`src/rtl/branch_resolve_unit_if.sv`:
```
// ---------------------------------------------------------------------------
// branch_resolve_unit_if
//
// Purpose: groups the request and result handshakes of branch_resolve_unit
//          into one bundle.
//
// Handshake rule (applies to both channels): a transfer happens on a rising
// clock edge where valid && ready are both 1. Once valid is asserted, the
// payload stays stable until that transfer happens. ready may depend
// combinationally on the receiver's state, but never on valid.
//
// Signals:
//   in_valid / in_ready    request handshake (producer -> unit)
//   br_type, op_a, op_b    condition code and source operands
//   pc, target             branch PC and taken target
//   pred_taken             fetch-stage prediction for this branch
//   kill                   drop the held result and refuse input this cycle
//   out_valid / out_ready  result handshake (unit -> consumer)
//   taken, mispredict      resolved outcome and prediction check
//   redirect_pc            next fetch address for the front end
//
// Modports:
//   master  producer/consumer side (execute stage, front end, testbench)
//   slave   branch_resolve_unit
// ---------------------------------------------------------------------------
interface branch_resolve_unit_if #(
    parameter int DATA_W = 32,
    parameter int ADDR_W = 32
);
    logic              in_valid;
    logic              in_ready;
    logic [2:0]        br_type;
    logic [DATA_W-1:0] op_a;
    logic [DATA_W-1:0] op_b;
    logic [ADDR_W-1:0] pc;
    logic [ADDR_W-1:0] target;
    logic              pred_taken;
    logic              kill;
    logic              out_valid;
    logic              out_ready;
    logic              taken;
    logic              mispredict;
    logic [ADDR_W-1:0] redirect_pc;

    modport master (
        output in_valid, br_type, op_a, op_b, pc, target, pred_taken, kill,
               out_ready,
        input  in_ready, out_valid, taken, mispredict, redirect_pc
    );

    modport slave (
        input  in_valid, br_type, op_a, op_b, pc, target, pred_taken, kill,
               out_ready,
        output in_ready, out_valid, taken, mispredict, redirect_pc
    );
endinterface

```
`src/rtl/branch_resolve_unit.sv`:
```
// ---------------------------------------------------------------------------
// branch_resolve_unit
//
// Purpose: execute-stage branch resolution. Accepts one branch per cycle,
//          evaluates its condition, compares the outcome with the fetch-stage
//          prediction, and holds the registered result (taken, mispredict,
//          redirect_pc) in a single-entry output register until the consumer
//          takes it.
//
// Parameters:
//   DATA_W   operand width (>= 2)
//   ADDR_W   PC / target width
//   PC_STEP  fall-through increment added to pc
//   CNT_W    statistics counter width (exists only with BRU_STATS_EN)
//
// Ports:
//   clk        rising-edge clock
//   rst        synchronous, active-high reset
//   bus        branch_resolve_unit_if.slave (request + result handshakes)
//   stat_branches, stat_mispredicts
//              saturating counters (exist only with BRU_STATS_EN)
//
// Build option: define BRU_STATS_EN to add the statistics counters.
//
// Condition codes (0..3 keep the legacy encoding):
//   0 none  1 BNE  2 JMP  3 BEZ  4 BEQ  5 BLT  6 BGE  7 BLTU
// ---------------------------------------------------------------------------
module branch_resolve_unit #(
    parameter int DATA_W  = 32,
    parameter int ADDR_W  = 32,
    parameter int PC_STEP = 4
`ifdef BRU_STATS_EN
    ,
    parameter int CNT_W   = 16
`endif
) (
    input  logic                 clk,
    input  logic                 rst,
    branch_resolve_unit_if.slave bus
`ifdef BRU_STATS_EN
    ,
    output logic [CNT_W-1:0]     stat_branches,
    output logic [CNT_W-1:0]     stat_mispredicts
`endif
);

    typedef enum logic [2:0] {
        BR_NONE = 3'd0,
        BR_BNE  = 3'd1,
        BR_JMP  = 3'd2,
        BR_BEZ  = 3'd3,
        BR_BEQ  = 3'd4,
        BR_BLT  = 3'd5,
        BR_BGE  = 3'd6,
        BR_BLTU = 3'd7
    } br_type_e;

    // -----------------------------------------------------------------------
    // Condition evaluation (purely combinational on the request payload)
    // -----------------------------------------------------------------------
    logic [DATA_W-1:0] op_a;
    logic [DATA_W-1:0] op_b;
    br_type_e          br_type;

    assign op_a    = bus.op_a;
    assign op_b    = bus.op_b;
    assign br_type = br_type_e'(bus.br_type);

    logic              eq_ab;
    logic              a_zero;
    logic              lt_signed;
    logic              lt_unsigned;
    logic              taken_calc;
    logic              mispredict_calc;
    logic [ADDR_W-1:0] fall_through;
    logic [ADDR_W-1:0] redirect_calc;

    assign eq_ab       = (op_a == op_b);
    assign a_zero      = (op_a == '0);
    assign lt_signed   = ($signed(op_a) < $signed(op_b));
    assign lt_unsigned = (op_a < op_b);

    always_comb begin
        taken_calc = 1'b0;
        unique case (br_type)
            BR_NONE: taken_calc = 1'b0;
            BR_BNE:  taken_calc = !eq_ab;
            BR_JMP:  taken_calc = 1'b1;
            BR_BEZ:  taken_calc = a_zero;
            BR_BEQ:  taken_calc = eq_ab;
            BR_BLT:  taken_calc = lt_signed;
            BR_BGE:  taken_calc = !lt_signed;
            BR_BLTU: taken_calc = lt_unsigned;
            default: taken_calc = 1'b0;
        endcase
    end

    // A non-branch (code 0) predicted taken is a mispredict: fetch went to a
    // bogus target and must be pulled back to the fall-through address.
    // The addition wraps naturally at ADDR_W bits.
    assign mispredict_calc = (taken_calc != bus.pred_taken);
    assign fall_through    = bus.pc + ADDR_W'(PC_STEP);
    assign redirect_calc   = taken_calc ? bus.target : fall_through;

    // -----------------------------------------------------------------------
    // Single-entry output register
    // -----------------------------------------------------------------------
    logic              out_valid_q,   out_valid_d;
    logic              taken_q,       taken_d;
    logic              mispredict_q,  mispredict_d;
    logic [ADDR_W-1:0] redirect_pc_q, redirect_pc_d;

    logic in_ready;
    logic accept;
    logic drain;

    // The slot is free when empty or being emptied this cycle; kill blocks
    // acceptance outright so a killed cycle can never load a new entry.
    assign in_ready = !bus.kill && (!out_valid_q || bus.out_ready);
    assign accept   = bus.in_valid && in_ready;
    assign drain    = out_valid_q && bus.out_ready;

    always_comb begin
        out_valid_d   = out_valid_q;
        taken_d       = taken_q;
        mispredict_d  = mispredict_q;
        redirect_pc_d = redirect_pc_q;

        if (bus.kill) begin
            // Payload is left as-is; only the valid bit is dropped.
            out_valid_d = 1'b0;
        end else if (accept) begin
            // Covers both an empty slot and a simultaneous drain + refill.
            out_valid_d   = 1'b1;
            taken_d       = taken_calc;
            mispredict_d  = mispredict_calc;
            redirect_pc_d = redirect_calc;
        end else if (drain) begin
            out_valid_d = 1'b0;
        end
    end

    always_ff @(posedge clk) begin
        if (rst) begin
            out_valid_q   <= 1'b0;
            taken_q       <= 1'b0;
            mispredict_q  <= 1'b0;
            redirect_pc_q <= '0;
        end else begin
            out_valid_q   <= out_valid_d;
            taken_q       <= taken_d;
            mispredict_q  <= mispredict_d;
            redirect_pc_q <= redirect_pc_d;
        end
    end

    assign bus.in_ready    = in_ready;
    assign bus.out_valid   = out_valid_q;
    assign bus.taken       = taken_q;
    assign bus.mispredict  = mispredict_q;
    assign bus.redirect_pc = redirect_pc_q;

`ifdef BRU_STATS_EN
    // -----------------------------------------------------------------------
    // Saturating statistics counters. They count at the accept edge, so a
    // later kill of the held entry does not undo the count.
    // -----------------------------------------------------------------------
    logic [CNT_W-1:0] branches_q,    branches_d;
    logic [CNT_W-1:0] mispredicts_q, mispredicts_d;

    always_comb begin
        branches_d    = branches_q;
        mispredicts_d = mispredicts_q;

        if (accept && (br_type != BR_NONE) && (branches_q != '1)) begin
            branches_d = branches_q + 1'b1;
        end
        if (accept && mispredict_calc && (mispredicts_q != '1)) begin
            mispredicts_d = mispredicts_q + 1'b1;
        end
    end

    always_ff @(posedge clk) begin
        if (rst) begin
            branches_q    <= '0;
            mispredicts_q <= '0;
        end else begin
            branches_q    <= branches_d;
            mispredicts_q <= mispredicts_d;
        end
    end

    assign stat_branches    = branches_q;
    assign stat_mispredicts = mispredicts_q;
`else
    // Statistics build option disabled: no counters, no stat ports.
`endif

endmodule

```
`src/flat_wrapper.sv`:
```
// flat-port wrapper written by rule: the top's interface ports become plain ports
module branch_resolve_unit_flat 
#(
    parameter int DATA_W  = 32,
    parameter int ADDR_W  = 32,
    parameter int PC_STEP = 4

)
  (clk, rst, bus_in_valid, bus_br_type, bus_op_a, bus_op_b, bus_pc, bus_target, bus_pred_taken, bus_kill, bus_out_ready, bus_in_ready, bus_out_valid, bus_taken, bus_mispredict, bus_redirect_pc);
  branch_resolve_unit_if #(.DATA_W(DATA_W), .ADDR_W(ADDR_W)) bus_i ();
  input  logic clk;
  input  logic rst;
  input wire logic [$bits(bus_i.in_valid)-1:0] bus_in_valid;
  input wire logic [$bits(bus_i.br_type)-1:0] bus_br_type;
  input wire logic [$bits(bus_i.op_a)-1:0] bus_op_a;
  input wire logic [$bits(bus_i.op_b)-1:0] bus_op_b;
  input wire logic [$bits(bus_i.pc)-1:0] bus_pc;
  input wire logic [$bits(bus_i.target)-1:0] bus_target;
  input wire logic [$bits(bus_i.pred_taken)-1:0] bus_pred_taken;
  input wire logic [$bits(bus_i.kill)-1:0] bus_kill;
  input wire logic [$bits(bus_i.out_ready)-1:0] bus_out_ready;
  output wire logic [$bits(bus_i.in_ready)-1:0] bus_in_ready;
  output wire logic [$bits(bus_i.out_valid)-1:0] bus_out_valid;
  output wire logic [$bits(bus_i.taken)-1:0] bus_taken;
  output wire logic [$bits(bus_i.mispredict)-1:0] bus_mispredict;
  output wire logic [$bits(bus_i.redirect_pc)-1:0] bus_redirect_pc;
  assign bus_i.in_valid = bus_in_valid;
  assign bus_i.br_type = bus_br_type;
  assign bus_i.op_a = bus_op_a;
  assign bus_i.op_b = bus_op_b;
  assign bus_i.pc = bus_pc;
  assign bus_i.target = bus_target;
  assign bus_i.pred_taken = bus_pred_taken;
  assign bus_i.kill = bus_kill;
  assign bus_i.out_ready = bus_out_ready;
  assign bus_in_ready = bus_i.in_ready;
  assign bus_out_valid = bus_i.out_valid;
  assign bus_taken = bus_i.taken;
  assign bus_mispredict = bus_i.mispredict;
  assign bus_redirect_pc = bus_i.redirect_pc;
  branch_resolve_unit #(.DATA_W(DATA_W), .ADDR_W(ADDR_W), .PC_STEP(PC_STEP)) u_core (.clk(clk), .rst(rst), .bus(bus_i));
endmodule
```
`config.mk`:
```
export PLATFORM = ihp-sg13g2
export DESIGN_NAME = branch_resolve_unit_flat
export DESIGN_NICKNAME = d
export VERILOG_FILES = /design/src/rtl/branch_resolve_unit_if.sv /design/src/rtl/branch_resolve_unit.sv /design/src/flat_wrapper.sv
export SDC_FILE = /design/constraint.sdc
export NUM_CORES = 1
export LEC_CHECK = 0
export BUFFER_PORTS_ARGS = -buffer_cell sg13g2_buf_4
export CORE_MARGIN = 20
export CORE_UTILIZATION = 51
export CTS_CLUSTER_SIZE = 5
export DETAILED_ROUTE_END_ITERATION = 8
export PLACE_DENSITY = 0.8
export SYNTH_ARGS = -nofsm -noshare
export SYNTH_HDL_FRONTEND = slang
export SYNTH_SLANG_ARGS = --single-unit
```
`constraint.sdc`:
```
create_clock -name clk -period 2.3 [get_ports clk]
set_input_delay 0.46 -clock clk [delete_from_list [all_inputs] [get_ports clk]]
set_output_delay 0.46 -clock clk [all_outputs]
set_load 0.02 [all_outputs]
```
==> qor.yml <==
max_slew_margin_pct: 89.7
drtIter0Drc: 304
cts_buffers: 9
setup_ws_ns: 0.179
metal4_usage_pct: 0.117
nFillCells: 569
crit_path_top_delay_cell: "nor4_1"
register_area_um2: 1710
num_rows: 29
grt_usage_pct: 11.2
layout_common_cells: "181 x buf_4, 62 x nand3_1, 43 x nand4_1"
cts_hold_repair.buffers: 0
r2r-end: "u_core.bus.redirect_pc[10]$_SDFFE_PP0P_"
diodes: 0
syn_to_final_growth_pct: 43.8
hold_slack_ns: 0.302
yosys.area.top_type: "dfrbpq_1"
holdPathStages: 2
grt_max_degree: 9
root_buffer: "buf_4"
path_class: "in2reg"
io_pins: 173
metal3_usage_pct: 16.5
tightest_slew_ns: 0.257
yosys.cell_types.count: 34
avgSynthCellArea_um2: 12.8
die_y_um: 153
grt_pass1_wl_mm: 30.1
worstPathMaxFanout: 6
leakage_nw: 258
hold_end: "u_core.bus.redirect_pc[4]$_SDFFE_PP0P_"
rsz0062_at_grt: "false"
fin_nets: 875
final_core_util_pct: 76.3
cts_setup_buffers: 0
setup_viol_count_final: 0
vias: 4519
fmax_ghz: 0.471
grt_busiest_layer: "Metal2"
endpoint_kind: "flip-flop"
die-area_um2: 23500
antenna_found_initial: 0
synth_seq_cells: 35
metal2_usage_pct: 29.7
period_needed_ns: 2.12
initial_utilization_pct: 53.1
core_um2: 12400
netlist.area_leader.share_pct: 26.1
detail-route-antenna-nets: 0
cts_buffer_depth: 2
min_from: "u_core.bus.redirect_pc[4]$_SDFFE_PP0P_"
path_cells: "buf_4 > nand2b_1 > nand4_1 > nor4_1 > and4_1 > nor4_1 > nor3_1 > or3_1 > and4_1 > buf_2 > buf_2 > nor3_1 > nor3_1"
r2r_slack_ns: 0.94
cts.sinks: 35
multi_input_area_um2: 4340
drcViolationCount: 0
worstHoldPathType: "reg2reg"
drive_gt1_share_pct: 26.2
path_clk_slew_ns: 0.05
r2r-start: "u_core.bus.out_valid$_SDFFE_PP0P_"
yosys_warnings: 1
wl_mm: 19.7
netlist_area_um2: 6560
status: "finished clean"
cp_data_arrival_time_ns: 2.20
timing.final.crit_share_pct: 92.2
port_buffers: 172
h-tree-depth: 3
vias_per_cell: 6.10
final_hold_viol_count: 0
critPathRequiredTime_ns: 2.38
cts_tree: "built"
skew_ns: 0.00534
crit_top_cell: "nor3_1"
wire_per_inst_um: 26.6
dp_hpwl_mm: 17.3
slowest_delay_ns: 0.28
place.gp.congestion: 0.610
dr.pass1.iters: 5
synth_area_leaders: "dfrbpq_1 26%, nand3_1 8.6%, nand4_1 7.1%, xnor2_1 6.9%, nand2b_1 5.4%"
clock_latency_ns: 0.23
slew_viol_final: 0
dieWidth_um: 153
grt.overflow.total: 0
netlist_instances: 512
taps: 0
grt_pass1_vias: 4459
drv_fanout: 0
pre_cts_slack_ns: -0.0240
cp-start-kind: "input pin"
power_density_nw_per_um2: 181
maxCapViolCount: 0
reg2reg_depth: 7
ir_drop_uv: 3630
seq_area_frac_synth_pct: 26.1
ctsResizeCount: 0
layout_commonest_cell: "buf_4"
## how the worst max path moves through the flow
stage	start	end	slack (ns)	cells after the start
2_1_floorplan	bus_pc[5]	u_core.bus.redirect_pc[31]$_SDFFE_PP0P_	0.24	13
3_3_place_gp	bus_op_b[8]	u_core.bus.redirect_pc[21]$_SDFFE_PP0P_	0.01	13
3_5_place_dp	bus_op_b[8]	u_core.bus.redirect_pc[1]$_SDFFE_PP0P_	-0.02	13
4_1_cts	bus_op_b[8]	u_core.bus.redirect_pc[1]$_SDFFE_PP0P_	0.21	13
5_1_grt	bus_op_b[13]	u_core.bus.redirect_pc[1]$_SDFFE_PP0P_	0.03	13
6_report	bus_op_b[8]	u_core.bus.redirect_pc[1]$_SDFFE_PP0P_	0.18	13
## cell families after synthesis
| logic type | Yosys count | synth area share, % |
|---|---|---|
| buf+inv | 57 | 7.63 |
| mux | 5 | 1.38 |
| xor+xnor | 41 | 9.07 |
| simple gates | 314 | 46.3 |
| flops | 35 | 26.1 |
| other cells | 1 | 0.111 |
| compound gates | 59 | 9.35 |
## area by class of cell
type / instances / area share [%]
Inverter: 28 / 1.62
Clock buffer: 9 / 1.38
Timing Repair Buffer: 210 / 29.9
Multi-Input combinational cell: 419 / 46.0
Sequential cell: 35 / 18.2
Tie cell: 35 / 2.69
Clock inverter: 5 / 0.288
## Yosys cell counts (all sizes together)
master and instances:
a21oi 17, a21o 5, and2 4, a22oi 3, nor4 14, o21ai 24, nand3 62, nand3b 15
xnor2 31, xor2 10, or2 3, or4 6, nor3 16, inv 28, nand4 43, dfrbpq 35
and3 17, buf 29, or3 3, a221oi 10, nor2b 21, nor2 26, tiehi 1, mux2 5
nand2 40, and4 5, nand2b 39
## registers in the layout (all words and copies together), names as in the netlist
register,count
u_core.bus.mispredict,1
u_core.bus.taken,1
u_core.bus.redirect_pc,32
u_core.bus.out_valid,1
## per-stage QoR
step / instances / power, mW / setup TNS, ns / instance area, um2
after floorplan: 546 / 1.14 / 0 / 6810
after global placement: 727 / 1.39 / 0 / 9280
after detailed placement: 727 / 1.40 / -0.0731 / 9280
after CTS: 741 / 1.71 / 0 / 9430
after global routing: 741 / 1.79 / 0 / 9430
final: 741 / 1.71 / 0 / 9430
## report_power, final
part           switching (mW)  total, mW  internal, mW
clock network           0.161      0.311         0.150
logic                   0.243      0.510         0.266
registers              0.0155      0.891         0.875
total                   0.420       1.71          1.29
## worst max-delay path, delay by kind of cell
family        cells  cell delay, ns
simple gates     10            1.45
buf+inv           3            0.30
## metal layers
layer / wire (um) / up-vias
Metal1: - / 2284
Metal2: 10700 / 2054
Metal3: 8200 / 181
Metal4: 784 / 0
Metal5: 0 / -
Power figures use the tool's default switching activity.
